<file path="config.mk">
export PLATFORM = asap7
export DESIGN_NAME = disp_share_sched_flat
export DESIGN_NICKNAME = d
export VERILOG_FILES = /design/src/rtl/disp_share_sched_if.sv /design/src/rtl/disp_share_sched.sv /design/src/flat_wrapper.sv
export SDC_FILE = /design/constraint.sdc
export NUM_CORES = 1
export LEC_CHECK = 0
export BUFFER_PORTS_ARGS = -buffer_cell BUFx4_ASAP7_75t_R
export CORE_MARGIN = 1
export CORE_UTILIZATION = 30
export CORNER = BC
export CTS_BUF_LIST = BUFx2_ASAP7_75t_R BUFx4_ASAP7_75t_R BUFx8_ASAP7_75t_R
export CTS_CLUSTER_DIAMETER = 20
export DETAILED_ROUTE_END_ITERATION = 8
export PLACE_DENSITY = 0.52
export SKIP_LAST_GASP = 1
export SLEW_MARGIN = 20
export SYNTH_ARGS = -nofsm -noshare
export SYNTH_HDL_FRONTEND = slang
export SYNTH_SLANG_ARGS = --single-unit
export TNS_END_PERCENT = 100
</file>
<file path="constraint.sdc">
# times in ps, capacitances in fF
create_clock -name clk -period 950 [get_ports clk]
set_clock_uncertainty 10 [all_clocks]
set_input_delay 190 -clock clk [delete_from_list [all_inputs] [get_ports clk]]
set_output_delay 190 -clock clk [all_outputs]
set_load 2 [all_outputs]
</file>
<file path="src/rtl/disp_share_sched_if.sv">
// Display-share bundle: source requests/data in, grant and
// seven-segment drive out.
interface disp_share_sched_if;
    logic [1:0] req;
    logic [7:0] data0;
    logic [7:0] data1;
    logic [1:0] gnt;
    logic [7:0] digit_seg;
    logic [1:0] digit_cath;

    modport master (
        output req, data0, data1,
        input  gnt, digit_seg, digit_cath
    );

    modport slave (
        input  req, data0, data1,
        output gnt, digit_seg, digit_cath
    );
endinterface

</file>
<file path="src/rtl/disp_share_sched.sv">
// Round-robin owner of the two-digit display with hold time,
// per-frame value latch and blanked digit multiplexing.
module disp_share_sched #(
    parameter int SCAN_DIV  = 1024,
    parameter int BLANK_CYC = 16,
    parameter int HOLD_CYC  = 50000000
) (
    input logic           clk,
    input logic           rst,
    disp_share_sched_if.slave bus
);
    localparam int SW = $clog2(SCAN_DIV);
    localparam int HW = $clog2(HOLD_CYC + 1);

    localparam logic [SW-1:0] SCAN_LAST = SW'(SCAN_DIV - 1);
    localparam logic [SW-1:0] BLANK_END = SW'(BLANK_CYC);
    localparam logic [HW-1:0] HOLD_LAST = HW'(HOLD_CYC - 1);

    localparam logic [1:0] IDLE = 2'd0;
    localparam logic [1:0] OWN0 = 2'd1;
    localparam logic [1:0] OWN1 = 2'd2;

    logic [1:0]    state, state_nxt;
    logic          last, last_nxt;
    logic [HW-1:0] hold, hold_nxt;
    logic [SW-1:0] scan, scan_nxt;
    logic          slot, slot_nxt;
    logic [7:0]    frame, frame_nxt;
    logic [1:0]    gnt_nxt, cath_nxt;
    logic [7:0]    seg_nxt;
    logic [3:0]    nib;

    // Tie goes to whichever source did not own the display last.
    function automatic logic [1:0] pick(
        input logic [1:0] r,
        input logic       l
    );
        unique case (r)
            2'b01:   pick = OWN0;
            2'b10:   pick = OWN1;
            2'b11:   pick = l ? OWN0 : OWN1;
            default: pick = IDLE;
        endcase
    endfunction

    function automatic logic [7:0] hex(input logic [3:0] n);
        unique case (n)
            4'h0: hex = 8'hFC;
            4'h1: hex = 8'h60;
            4'h2: hex = 8'hDA;
            4'h3: hex = 8'hF2;
            4'h4: hex = 8'h66;
            4'h5: hex = 8'hB6;
            4'h6: hex = 8'hBE;
            4'h7: hex = 8'hE0;
            4'h8: hex = 8'hFE;
            4'h9: hex = 8'hF6;
            4'hA: hex = 8'hEE;
            4'hB: hex = 8'h3E;
            4'hC: hex = 8'h9C;
            4'hD: hex = 8'h7A;
            4'hE: hex = 8'h9E;
            default: hex = 8'h8E;
        endcase
    endfunction

    always_comb begin
        state_nxt = state;
        unique case (state)
            OWN0: begin
                if (!bus.req[0])
                    state_nxt = pick(bus.req, last);
                else if (hold >= HOLD_LAST && bus.req[1])
                    state_nxt = OWN1;
            end
            OWN1: begin
                if (!bus.req[1])
                    state_nxt = pick(bus.req, last);
                else if (hold >= HOLD_LAST && bus.req[0])
                    state_nxt = OWN0;
            end
            default: state_nxt = pick(bus.req, last);
        endcase
    end

    always_comb begin
        last_nxt  = last;
        hold_nxt  = hold;
        scan_nxt  = scan;
        slot_nxt  = slot;
        frame_nxt = frame;
        if (state_nxt != state) begin
            if (state_nxt != IDLE)
                last_nxt = (state_nxt == OWN1);
            hold_nxt  = '0;
            scan_nxt  = '0;
            slot_nxt  = 1'b0;
            frame_nxt = (state_nxt == OWN1) ? bus.data1 : bus.data0;
        end else begin
            if (hold < HOLD_LAST)
                hold_nxt = hold + HW'(1);
            if (scan == SCAN_LAST) begin
                scan_nxt = '0;
                slot_nxt = ~slot;
                // High slot ending: a new frame starts on the low digit.
                if (slot)
                    frame_nxt = (state == OWN1) ? bus.data1 : bus.data0;
            end else begin
                scan_nxt = scan + SW'(1);
            end
        end
    end

    always_comb begin
        gnt_nxt = {state_nxt == OWN1, state_nxt == OWN0};
        nib     = slot_nxt ? frame_nxt[7:4] : frame_nxt[3:0];
        seg_nxt = (state_nxt == IDLE) ? 8'h00 : hex(nib);
        if (state_nxt == IDLE || scan_nxt < BLANK_END)
            cath_nxt = 2'b00;
        else
            cath_nxt = slot_nxt ? 2'b10 : 2'b01;
    end

    always_ff @(posedge clk or negedge rst) begin
        if (!rst) begin
            state          <= IDLE;
            last           <= 1'b1;
            hold           <= '0;
            scan           <= '0;
            slot           <= 1'b0;
            frame          <= 8'h00;
            bus.gnt        <= 2'b00;
            bus.digit_seg  <= 8'h00;
            bus.digit_cath <= 2'b00;
        end else begin
            state          <= state_nxt;
            last           <= last_nxt;
            hold           <= hold_nxt;
            scan           <= scan_nxt;
            slot           <= slot_nxt;
            frame          <= frame_nxt;
            bus.gnt        <= gnt_nxt;
            bus.digit_seg  <= seg_nxt;
            bus.digit_cath <= cath_nxt;
        end
    end
endmodule

</file>
<file path="src/flat_wrapper.sv">
// flat-port wrapper written by rule: the top's interface ports become plain ports
module disp_share_sched_flat 
#(
    parameter int SCAN_DIV  = 1024,
    parameter int BLANK_CYC = 16,
    parameter int HOLD_CYC  = 50000000
)
  (clk, rst, bus_req, bus_data0, bus_data1, bus_gnt, bus_digit_seg, bus_digit_cath);
  disp_share_sched_if bus_i ();
  input logic clk;
  input logic rst;
  input wire logic [$bits(bus_i.req)-1:0] bus_req;
  input wire logic [$bits(bus_i.data0)-1:0] bus_data0;
  input wire logic [$bits(bus_i.data1)-1:0] bus_data1;
  output wire logic [$bits(bus_i.gnt)-1:0] bus_gnt;
  output wire logic [$bits(bus_i.digit_seg)-1:0] bus_digit_seg;
  output wire logic [$bits(bus_i.digit_cath)-1:0] bus_digit_cath;
  assign bus_i.req = bus_req;
  assign bus_i.data0 = bus_data0;
  assign bus_i.data1 = bus_data1;
  assign bus_gnt = bus_i.gnt;
  assign bus_digit_seg = bus_i.digit_seg;
  assign bus_digit_cath = bus_i.digit_cath;
  disp_share_sched #(.SCAN_DIV(SCAN_DIV), .BLANK_CYC(BLANK_CYC), .HOLD_CYC(HOLD_CYC)) u_core (.clk(clk), .rst(rst), .bus(bus_i));
endmodule
</file>
==> results.yml, run 1 <==
yosys:
  syn_inst: 371
  netlist.top_cell.by_area: "DFFASRHQNx1_ASAP7_75t_R"
  ys_seq_area_frac: 0.4163
  postSynthAreaPerCell_um2: 0.1399
  ys_ff_latch: 57
  ys_warn_count: 1
  synth_flop_type: "DFFASRHQNx1_ASAP7_75t_R"
  synthDominantCellAreaShare: 0.4163
  synth.distinct_cells: 40
  post_synth_instance_area_um2: 51.91
  synthArstFlopShare: 1.000
  ys_top_cells_by_area: "DFFASRHQNx1_ASAP7_75t_R (42%), NAND2x1_ASAP7_75t_R (6.9%), AND3x1_ASAP7_75t_R (6.2%)"
global_route:
  wire_length_of_the_first_global_routing_pass_um: 1675
  vias_in_the_first_global_route: 3514
  global_route.usage.m4: 0.01829
  grt-busiest-layer: "M2"
  grt.total_usage: 0.05755
  grt_start_max_net_pins: 58
  grt_use_m3: 0.1198
  overflow: 0
  globalRoutem2Util: 0.1210
placed_design:
  place_ws_ps: 423.6
  dpl.hpwl_um: 744.2
  gp_routability_congestion: 0.5285
  io_buffer_count: 30
  standard_cell_area_after_detailed_placement_um2: 59.02
route:
  detail_route.first_pass.iterations: 2
  post-route-drc-count: 0
  drt_iter0_drc: 125
  routed_wirelength_um: 1030
  antenna_left: 0
  avgRoutedWirePerCell_um: 1.853
  detailroute.via_count: 3712
  vias_per_cell: 6.676
power_and_ir_drop:
  ir_worst_vdd_v: 0.001258
  power.static_leakage_nw: 30.24
  power.density_nw_per_um2: 5153
  p_total_mw: 0.3139
worst_setup_path:
  worst-path-max-fanout: 17
  cp.required_ps: 982
  endpoint_kind: "register"
  worst-r2r-setup-slack_ps: 581
  critPathLaunchType: "input port"
  worstSetupPathType: "in -> reg"
  worst-endpoint-arrival_ps: 442
cells_and_area:
  commonest_cells_after_routing_fill_and_taps_aside: "DFFASRHQNx1_ASAP7_75t_R (57), TIEHIx1_ASAP7_75t_R (57), NAND2x1_ASAP7_75t_R (41), BUFx4_ASAP7_75t_R (39), AND3x1_ASAP7_75t_R (37)"
  post_route_cells_drive_above_1_share: 0.3239
  final_nets: 475
  synthToLayoutAreaGrowth_pct: 17.36
  final_non_filler_cell_area_um2: 60.92
  diodes: 0
cts:
  clock_path_buffers: 2
  cts_htree_levels: 3
  cts-hold-fix-buffers: 0
  cts_made_buffers: 9
  ctsResizeCount: 0
  tritoncts: "done"
  clk_pin_slew_worst_paths_ps: 16
  insertion_delay_ps: 47
  clk_root_buffer_cell: "BUFx4_ASAP7_75t_R"
  numClockSinks: 57
  cts_setup_buffers: 0
flow_run:
  cap_violations: 0
floorplan:
  fp.dieArea_um2: 229.6
  fp.dieW_um: 15.15
  floorplan.die.height_um: 15.15
  ios: 32
  placementRows: 48
  initial_utilization: 0.3052
  core_region_area_um2: 170.1
timing:
  finalHoldViolCount: 0
  relSlewSlack: 0.6370
  timing.final.max_slew_violations: 0
  max_freq_ghz: 2.438
  final_min_period_over_clock_period: 0.4318
  whs_ps: 38.90
  min_period_ps: 410.2
  max_slew.worst_pin.slew_ps: 116.2
  rsz0062_at_grt: "no"
  totalNegativeSetupSlack_ps: 0
  final.setup.worst_slack_ps: 539.8
  finalSetupViolCount: 0
outcome:
  run_status: "complete, no violations"
min_path:
  hold_class: "reg -> reg"
## final timing paths
kind,startpoint,endpoint,depth (start not counted)
max,bus_req[1],u_core.bus.digit_seg[2],8
min reg2reg,u_core.hold[6],u_core.hold[6],2
min,u_core.hold[6],u_core.hold[6],2
max reg2reg,u_core.hold[20],u_core.bus.digit_seg[2],9
min in group asynchronous,rst,u_core.hold[13],1
max in group asynchronous,rst,u_core.last,1
## final cells by class
cell class	count	area [um2]
multi-input combinational	274	28.01
tie	58	2.537
clock inverter	7	0.5395
timing repair buffer	32	3.499
inverter	23	1.006
tap	96	2.799
clock buffer	9	0.9185
sequential	57	21.61
fill	861	109.1
## flip-flops by register name (all words and copies together), names as in the netlist
| register | count |
|---|---|
| u_core.bus.digit_cath | 2 |
| u_core.bus.digit_seg | 7 |
| u_core.bus.gnt | 1 |
| u_core.frame | 8 |
| u_core.hold | 26 |
| u_core.last | 1 |
| u_core.scan | 10 |
| u_core.slot | 1 |
| u_core.state | 1 |
## Yosys cell counts (all sizes together), types with 3 or more instances
| cell type | instances |
|---|---|
| OAI21 | 9 |
| OA21 | 17 |
| NAND2 | 41 |
| OR3 | 21 |
| NOR3 | 3 |
| INV | 23 |
| AND3 | 37 |
| DFFASRHQN | 57 |
| AND2 | 28 |
| XOR2 | 9 |
| AO33 | 3 |
| AO21 | 29 |
| BUF | 15 |
| AND4 | 4 |
| XNOR2 | 4 |
| OA211 | 17 |
| OR5 | 5 |
| OR4 | 12 |
| OR2 | 13 |
| OA31 | 3 |
| AOI21 | 5 |
| NOR2 | 4 |
## metal layers
metal,part of all wire,routed length [um]
M3,0.52,533
M5,0.038,39
M4,0.054,56
M2,0.39,401
M7,0,0
M6,0,0
## critical path, cell delays in order
cell,delay (ps)
BUFx4_ASAP7_75t_R,24
XOR2x2_ASAP7_75t_R,23
AO32x1_ASAP7_75t_R,27
AOI21x1_ASAP7_75t_R,53
OAI21x1_ASAP7_75t_R,36
AND2x4_ASAP7_75t_R,29
OR4x1_ASAP7_75t_R,28
OA211x2_ASAP7_75t_R,27
## metrics by stage
stage | utilization | instances
floorplan | - | 427
global placement | 0.3471 | 538
detailed placement | 0.3471 | 538
CTS | 0.3556 | 554
global route | 0.3582 | 556
finish | 0.3582 | 556
## cell families after synthesis
family / after synthesis / share of synthesized area
other: 2 / 0.001685
AO/OA/AOI/OAI: 91 / 0.1958
adder cells (fa/ha/maj): 1 / 0.002528
AND/OR/NAND/NOR: 169 / 0.3011
XOR/XNOR: 13 / 0.04017
flip-flops: 57 / 0.4163
buffers and inverters: 38 / 0.04242
## power breakdown
group | internal [mW] | switching [mW] | total [mW] | leakage [nW]
sequential | 0.0871 | 0.0123 | 0.0994 | 6.02
combinational | 0.0776 | 0.0722 | 0.150 | 23.2
clock | 0.0263 | 0.0383 | 0.0646 | 1.06
total | 0.191 | 0.123 | 0.314 | 30.2
(Power assumes the default switching activity.)
==> inputs of run 2 (changes only) <==
--- a/config.mk
+++ b/config.mk
@@ -5,6 +5,7 @@
 export SDC_FILE = /design/constraint.sdc
 export NUM_CORES = 1
 export LEC_CHECK = 0
+export ABC_AREA = 1
 export BUFFER_PORTS_ARGS = -buffer_cell BUFx4_ASAP7_75t_R
 export CORE_MARGIN = 1
 export CORE_UTILIZATION = 30
==> constraint.sdc (replaced) <==
# times in ps, capacitances in fF
create_clock -name clk -period 405 [get_ports clk]
set_clock_uncertainty 10 [all_clocks]
set_input_delay 81 -clock clk [delete_from_list [all_inputs] [get_ports clk]]
set_output_delay 81 -clock clk [all_outputs]
set_load 2 [all_outputs]
==> run 2 against run 1 <==
Net effect:
- die area grew 15%
- global-route usage is 0.38 points lower
- wire length grew 5.8%
- total power rose to 4.0 times the previous value
- final cell count increased by 25%
- sequential cell count stayed put
- critical path depth up 12
- register-to-register slack got worse by 560 ps
==> results.yml, run 2 <==
min_path:
  holdPathEnd: "u_core.hold[3]"
  hold_start: "u_core.hold[3]"
  hold_depth: 1
  hold_class: "reg -> reg"
floorplan:
  fp.dieArea_um2: 263.7
  ios: 32
  placementRows: 52
  core_region_area_um2: 199.4
  fp.dieW_um: 16.24
  floorplan.die.height_um: 16.24
  initial_utilization: 0.3051
outcome:
  run_status: "complete, no violations"
timing:
  max_freq_ghz: 2.581
  finalSetupViolCount: 0
  relSlewSlack: 0.5371
  max_slew.worst_pin.slew_ps: 148.1
  final_min_period_over_clock_period: 0.9568
  timing.final.max_slew_violations: 0
  totalNegativeSetupSlack_ps: 0
  rsz0062_at_grt: "no"
  finalHoldViolCount: 0
  min_period_ps: 387.5
route:
  drt_iter0_drc: 50
  route.top_layer_used: "M5"
  detail_route.first_pass.iterations: 2
  vias_per_cell: 5.873
  m3_wire_length_um: 538
  routed_wirelength_um: 1090
  post-route-drc-count: 0
  routed-wl-m4_um: 56
  m2_length_um: 469
  detailroute.via_count: 4082
  avgRoutedWirePerCell_um: 1.568
  antenna_left: 0
yosys:
  post_synth_fa_ha_maj_area_fraction: 0
  ys_warn_count: 1
  synth.distinct_cells: 36
  synth.most_common_cell: "INVx1_ASAP7_75t_R"
  syn_inst: 484
  netlist.top_cell.by_area: "DFFASRHQNx1_ASAP7_75t_R"
  yosys.area_share.xor_xnor: 0.01318
  ys_ff_latch: 57
  post_synth_instance_area_um2: 60.83
  ys_seq_area_frac: 0.3552
  ys_top_cells_by_area: "DFFASRHQNx1_ASAP7_75t_R (36%), NAND2x1_ASAP7_75t_R (11%), OAI21x1_ASAP7_75t_R (6.1%)"
  synth_flop_type: "DFFASRHQNx1_ASAP7_75t_R"
  postSynthAreaPerCell_um2: 0.1257
  synthDominantCellAreaShare: 0.3552
  synth_comb_area_leader: "simple AND/OR/NAND/NOR gates"
  synth-compound-area-share: 0.1925
  post_synth_and_or_nand_nor_area_fraction: 0.3473
  synthArstFlopShare: 1.000
  synth_top_cells_by_count: "INVx1_ASAP7_75t_R (81), NAND2x1_ASAP7_75t_R (77), DFFASRHQNx1_ASAP7_75t_R (57)"
placed_design:
  dp_cells: 675
  io_buffer_count: 30
  dpl.hpwl_um: 855.6
  gp_routability_congestion: 0.5168
worst_setup_path:
  worst-path-max-fanout: 6
  reg2regPathDepth: 20
  critPathLaunchType: "register"
  cp.required_ps: 427
  destination_of_the_worst_register_to_register_timing_path: "u_core.bus.digit_seg[6]"
  worstSetupPathType: "reg -> reg"
  r2r_startpoint: "u_core.hold[20]"
  worst-endpoint-arrival_ps: 409
  endpoint_kind: "register"
  worst-r2r-setup-slack_ps: 17
cts:
  cts_made_buffers: 9
  clk_pin_slew_worst_paths_ps: 16
  cts-hold-fix-buffers: 0
  ctsResizeCount: 0
  tritoncts: "done"
  insertion_delay_ps: 47
  clock_path_buffers: 2
  numClockSinks: 57
  clk_root_buffer_cell: "BUFx4_ASAP7_75t_R"
  cts_htree_levels: 3
power_and_ir_drop:
  power.static_leakage_nw: 35.00
  power.density_nw_per_um2: 17530
  ir_worst_vdd_v: 0.004677
global_route:
  grt.total_usage: 0.05378
  wire_length_of_the_first_global_routing_pass_um: 1850
  vias_in_the_first_global_route: 3924
  grt_start_max_net_pins: 58
  overflow: 0
cells_and_area:
  commonest_cells_after_routing_fill_and_taps_aside: "INVx1_ASAP7_75t_R (81), NAND2x1_ASAP7_75t_R (77), DFFASRHQNx1_ASAP7_75t_R (57), TIEHIx1_ASAP7_75t_R (57), NOR2x1_ASAP7_75t_R (41)"
  final_nets: 606
  mostFrequentLayoutCell: "INVx1_ASAP7_75t_R"
  layout.filler_cells: 1004
  largest_registers: "u_core.hold x26, u_core.scan x10, u_core.frame x8"
  fin_cells: 695
  diodes: 0
  top_register: "u_core.hold"
  largest_register_ff_count: 26
  post_route_cells_drive_above_1_share: 0.2267
  synthToLayoutAreaGrowth_pct: 17.28
flow_run:
  cap_violations: 0
-- run 2: cell count changes in the layout (fill, tap and decap cells not counted), moves of 11 or more --
cell	delta
NOR2x2_ASAP7_75t_R	+14
AND2x2_ASAP7_75t_R	-16
INVx1_ASAP7_75t_R	+58
OR3x1_ASAP7_75t_R	-19
OR2x2_ASAP7_75t_R	-13
OA211x2_ASAP7_75t_R	-11
NAND2x1_ASAP7_75t_R	+36
NOR2x1_ASAP7_75t_R	+38
AOI21x1_ASAP7_75t_R	+23
NAND2x2_ASAP7_75t_R	+12
OAI21x1_ASAP7_75t_R	+23
BUFx3_ASAP7_75t_R	+17
-- run 2: metrics by stage --
step / setup WS (ps) / cell area (um2) / util / power [mW] / hold slack, ps
2_1_floorplan: 32.97 / 63.28 / - / 0.9640 / 33.61
3_3_place_gp: 20.63 / 69.40 / 0.3481 / 1.103 / 35.54
3_5_place_dp: 15.64 / 69.40 / 0.3481 / 1.104 / 37.64
4_1_cts: 11.39 / 70.93 / 0.3557 / 1.264 / 37.86
5_1_grt: 0.3495 / 71.34 / 0.3578 / 1.313 / 39.45
6_report: 17.49 / 71.34 / 0.3578 / 1.250 / 37.02
-- run 2: how the worst max path moves through the flow --
| stage | slack, ps | endpoint | start | cells past startpoint |
|---|---|---|---|---|
| floorplan | 33 | u_core.bus.digit_seg[7] | u_core.scan[0] | 18 |
| global placement | 21 | u_core.bus.digit_seg[6] | u_core.scan[0] | 18 |
| detailed placement | 16 | u_core.bus.digit_seg[6] | u_core.scan[0] | 18 |
| CTS | 11 | u_core.bus.digit_seg[6] | u_core.scan[0] | 18 |
| global route | 0.3 | u_core.bus.digit_seg[7] | u_core.hold[21] | 19 |
| finish | 17 | u_core.bus.digit_seg[6] | u_core.hold[20] | 20 |
-- run 2: cells by family (layout without fill, tap and decap cells) --
group | Yosys count | in the layout
and+or+nand+nor | 211 | 211
DFF | 57 | 57
other | 2 | 58
buffers and inverters | 103 | 154
AOI/OAI and AO/OA | 106 | 106
xor gates and xnor gates | 5 | 5
-- run 2: repair_timing --
item | 4_1_cts | 5_1_grt
setup buffers | 0 | 4
hold endpoints to repair | 0 | 0
setup endpoints to repair | 0 | 1
-- run 2: cell type report --
class                           instances  area, um2  share of cell area
Tap cell                              104      3.033             0.04251
Multi-Input combinational cell        322      33.64              0.4715
Timing Repair Buffer                   49      4.841             0.06785
Clock inverter                          5     0.3645            0.005109
Clock buffer                           11      1.166             0.01635
Tie cell                               58      2.537             0.03556
Sequential cell                        57      21.61              0.3029
Inverter                               89      4.155             0.05825
-- run 2: critical path, cell delays in order (launching register included) --
cell and delay (ps):
DFFASRHQNx1_ASAP7_75t_R 58, NOR2x2_ASAP7_75t_R 16, NAND2x2_ASAP7_75t_R 14, NOR2x2_ASAP7_75t_R 16
NAND2x1_ASAP7_75t_R 15, NOR2x2_ASAP7_75t_R 15, OAI21x1_ASAP7_75t_R 17, NAND2x1_ASAP7_75t_R 10
AOI21x1_ASAP7_75t_R 19, BUFx3_ASAP7_75t_R 22, NOR2x1_ASAP7_75t_R 22, NAND2x1_ASAP7_75t_R 15
NAND2x1_ASAP7_75t_R 11, INVx1_ASAP7_75t_R 9, NAND2x1_ASAP7_75t_R 8, NAND2x1_ASAP7_75t_R 9
AOI21x1_ASAP7_75t_R 22, NOR2x2_ASAP7_75t_R 19, NOR2x2_ASAP7_75t_R 13, AO21x2_ASAP7_75t_R 22
NOR2x2_ASAP7_75t_R 7
-- run 2: power breakdown --
part           internal [mW]  switching [mW]
clock                 0.0729          0.0852
combinational          0.325           0.519
sequential             0.220          0.0283
-- run 2: metal layers --
layer | vias to the layer above | track usage
M6 | 0 | 0
M4 | 26 | 0.01718
M2 | 2275 | 0.1277
M7 | - | 0
M1 | 1674 | -
M5 | 0 | 0.01660
M3 | 107 | 0.1016
==> inputs of run 3 (changes only) <==
--- a/config.mk
+++ b/config.mk
@@ -13,6 +13,7 @@
 export CTS_BUF_LIST = BUFx2_ASAP7_75t_R BUFx4_ASAP7_75t_R BUFx8_ASAP7_75t_R
 export CTS_CLUSTER_DIAMETER = 20
 export DETAILED_ROUTE_END_ITERATION = 8
+export GPL_TIMING_DRIVEN = 0
 export PLACE_DENSITY = 0.52
 export SKIP_LAST_GASP = 1
 export SLEW_MARGIN = 20
==> run 3 against run 2 <==
Net effect:
- register-to-register slack worse by 3 ps
- worst setup slack lost 3.3 ps
- hold slack got worse by 1.3 ps
- total power increased by 2.9%
- design area grew 0.82%
==> results.yml, run 3 (synthesis gave the netlist of run 2 again) <==
route:
  drt_iter0_drc: 66
  post-route-drc-count: 0
  detailroute.via_count: 4084
  vias_per_cell: 5.818
  routed_wirelength_um: 1108
  antenna_left: 0
  detail_route.first_pass.iterations: 3
  avgRoutedWirePerCell_um: 1.578
cells_and_area:
  top_register: "u_core.hold"
  post_route_cells_drive_above_1_share: 0.2358
  synthToLayoutAreaGrowth_pct: 18.24
  commonest_cells_after_routing_fill_and_taps_aside: "INVx1_ASAP7_75t_R (81), NAND2x1_ASAP7_75t_R (77), DFFASRHQNx1_ASAP7_75t_R (57), TIEHIx1_ASAP7_75t_R (57), NOR2x1_ASAP7_75t_R (41)"
  largest_register_ff_count: 26
  diodes: 0
  layout.filler_cells: 1011
  largest_registers: "u_core.hold x26, u_core.scan x10, u_core.frame x8"
  mostFrequentLayoutCell: "INVx1_ASAP7_75t_R"
  final_nets: 613
  final_non_filler_cell_area_um2: 71.92
timing:
  rsz0062_at_grt: "yes"
  max_freq_ghz: 2.559
  finalSetupViolCount: 0
  finalHoldViolCount: 0
  min_period_ps: 390.8
  totalNegativeSetupSlack_ps: 0
  whs_ps: 35.69
  final_min_period_over_clock_period: 0.9651
  relSlewSlack: 0.6207
  timing.final.max_slew_violations: 0
  final.setup.worst_slack_ps: 14.15
  max_slew.worst_pin.slew_ps: 121.4
power_and_ir_drop:
  power.share.combinational: 0.690
  net_load_switching_power_mw: 0.6429
  part_of_the_total_power_dissipated_in_the_clock_network: 0.123
  power.static_leakage_nw: 35.23
  power.density_nw_per_um2: 17890
  ir_worst_vdd_v: 0.004081
  power_switching_share: 0.4996
  sequentialPowerShare: 0.187
  p_int_mw: 0.6440
worst_setup_path:
  r2r_startpoint: "u_core.hold[21]"
  worst-path-max-fanout: 10
  critPathLaunchType: "register"
  worstSetupStartpoint: "u_core.hold[21]"
  worst-endpoint-arrival_ps: 414
  cp.required_ps: 428
  worstSetupPathType: "reg -> reg"
  endpoint_kind: "register"
min_path:
  hold_start: "u_core.hold[3]"
  hold_class: "reg -> reg"
global_route:
  grt_start_max_net_pins: 58
  vias_in_the_first_global_route: 3821
  overflow: 0
  grt.total_usage: 0.05346
  wire_length_of_the_first_global_routing_pass_um: 1805
cts:
  ctsResizeCount: 0
  clock_path_buffers: 2
  insertion_delay_ps: 47
  cts_htree_levels: 3
  cts-hold-fix-buffers: 0
  clk_pin_slew_worst_paths_ps: 16
  tritoncts: "done"
  cts_made_buffers: 9
  numClockSinks: 57
  clk_root_buffer_cell: "BUFx4_ASAP7_75t_R"
flow_run:
  cap_violations: 0
placed_design:
  dpl.hpwl_um: 857.7
  standard_cell_area_after_detailed_placement_um2: 69.17
  gp_routability_congestion: 0.5251
  io_buffer_count: 28
  place_ws_ps: 2.005
floorplan:
  initial_utilization: 0.3051
  fp.dieArea_um2: 263.7
  floorplan.die.height_um: 16.24
  placementRows: 52
  core_region_area_um2: 199.4
  fp.dieW_um: 16.24
  ios: 32
outcome:
  run_status: "complete, no violations"
-- run 3: cell count changes in the layout (fill, tap and decap cells not counted), sizes merged --
cell,previous run,this run
BUF,60,67
-- run 3: stage by stage --
| stage | power [mW] | util | instances |
|---|---|---|---|
| after floorplan | 0.9640 | - | 540 |
| after global placement | 1.078 | 0.3469 | 672 |
| after detailed placement | 1.084 | 0.3469 | 672 |
| after CTS | 1.255 | 0.3554 | 690 |
| after global routing | 1.346 | 0.3607 | 702 |
| final | 1.287 | 0.3607 | 702 |
-- run 3: layout make-up --
class                      instances  area, um2  share of cell area
multi-input combinational        322      33.64              0.4677
sequential                        57      21.61              0.3004
inverter                          89      4.155             0.05777
timing repair buffer              42      4.082             0.05676
tap                              104      3.033             0.04217
tie                               58      2.537             0.03527
buffer                            14      1.341             0.01865
clock buffer                      11      1.166             0.01622
clock inverter                     5     0.3645            0.005068
-- run 3: per-layer routing --
metal / up-vias / GRT usage / wire [um] / part of all wire
M1: 1688 / - / - / -
M2: 2241 / 0.1240 / 473 / 0.43
M3: 131 / 0.1041 / 546 / 0.49
M4: 24 / 0.02017 / 69 / 0.062
M5: 0 / 0.01241 / 19 / 0.017
M6: 0 / 0 / 0 / 0
M7: - / 0 / 0 / 0
-- run 3: timing repair --
action / 4_1_cts / 5_1_grt
cloned: 0 / 0
pin swaps: 0 / 2
endpoints found under the setup margin: 1 / 6
setup buffers: 2 / 12
-- run 3: path summary, 6_finish.rpt --
path / endpoint / depth (start not counted) / slack, ps
setup / recovery: u_core.bus.digit_seg[6] / 17 / 14
setup reg to reg: u_core.bus.digit_seg[6] / 17 / 14
hold reg to reg: u_core.hold[3] / 1 / 36
min in group asynchronous: u_core.scan[1] / 1 / 42
max in group asynchronous: u_core.last / 1 / 285
hold / removal: u_core.hold[3] / 1 / 36
-- run 3: critical path, stage by stage (launching register included) --
cell	delay, ps
DFFASRHQNx1_ASAP7_75t_R	54
NOR2x2_ASAP7_75t_R	18
NAND2x2_ASAP7_75t_R	16
NOR2x2_ASAP7_75t_R	16
NAND2x1_ASAP7_75t_R	15
NOR2x2_ASAP7_75t_R	15
OAI21x1_ASAP7_75t_R	17
NAND2x1_ASAP7_75t_R	10
AOI21x1_ASAP7_75t_R	27
NOR3x1_ASAP7_75t_R	16
OAI21x1_ASAP7_75t_R	28
BUFx6f_ASAP7_75t_R	25
NOR3x1_ASAP7_75t_R	12
AOI21x1_ASAP7_75t_R	29
BUFx3_ASAP7_75t_R	23
NAND2x1_ASAP7_75t_R	10
AO21x2_ASAP7_75t_R	23
NOR2x2_ASAP7_75t_R	7
-- run 3: power by group through the flow --
stage / combinational [mW] / sequential [mW] / clock [mW]
after global placement: 0.833 / 0.245 / 0
after CTS: 0.851 / 0.241 / 0.163
final: 0.888 / 0.241 / 0.159
after detailed placement: 0.839 / 0.245 / 0
after global routing: 0.934 / 0.243 / 0.170
after floorplan: 0.720 / 0.244 / 0
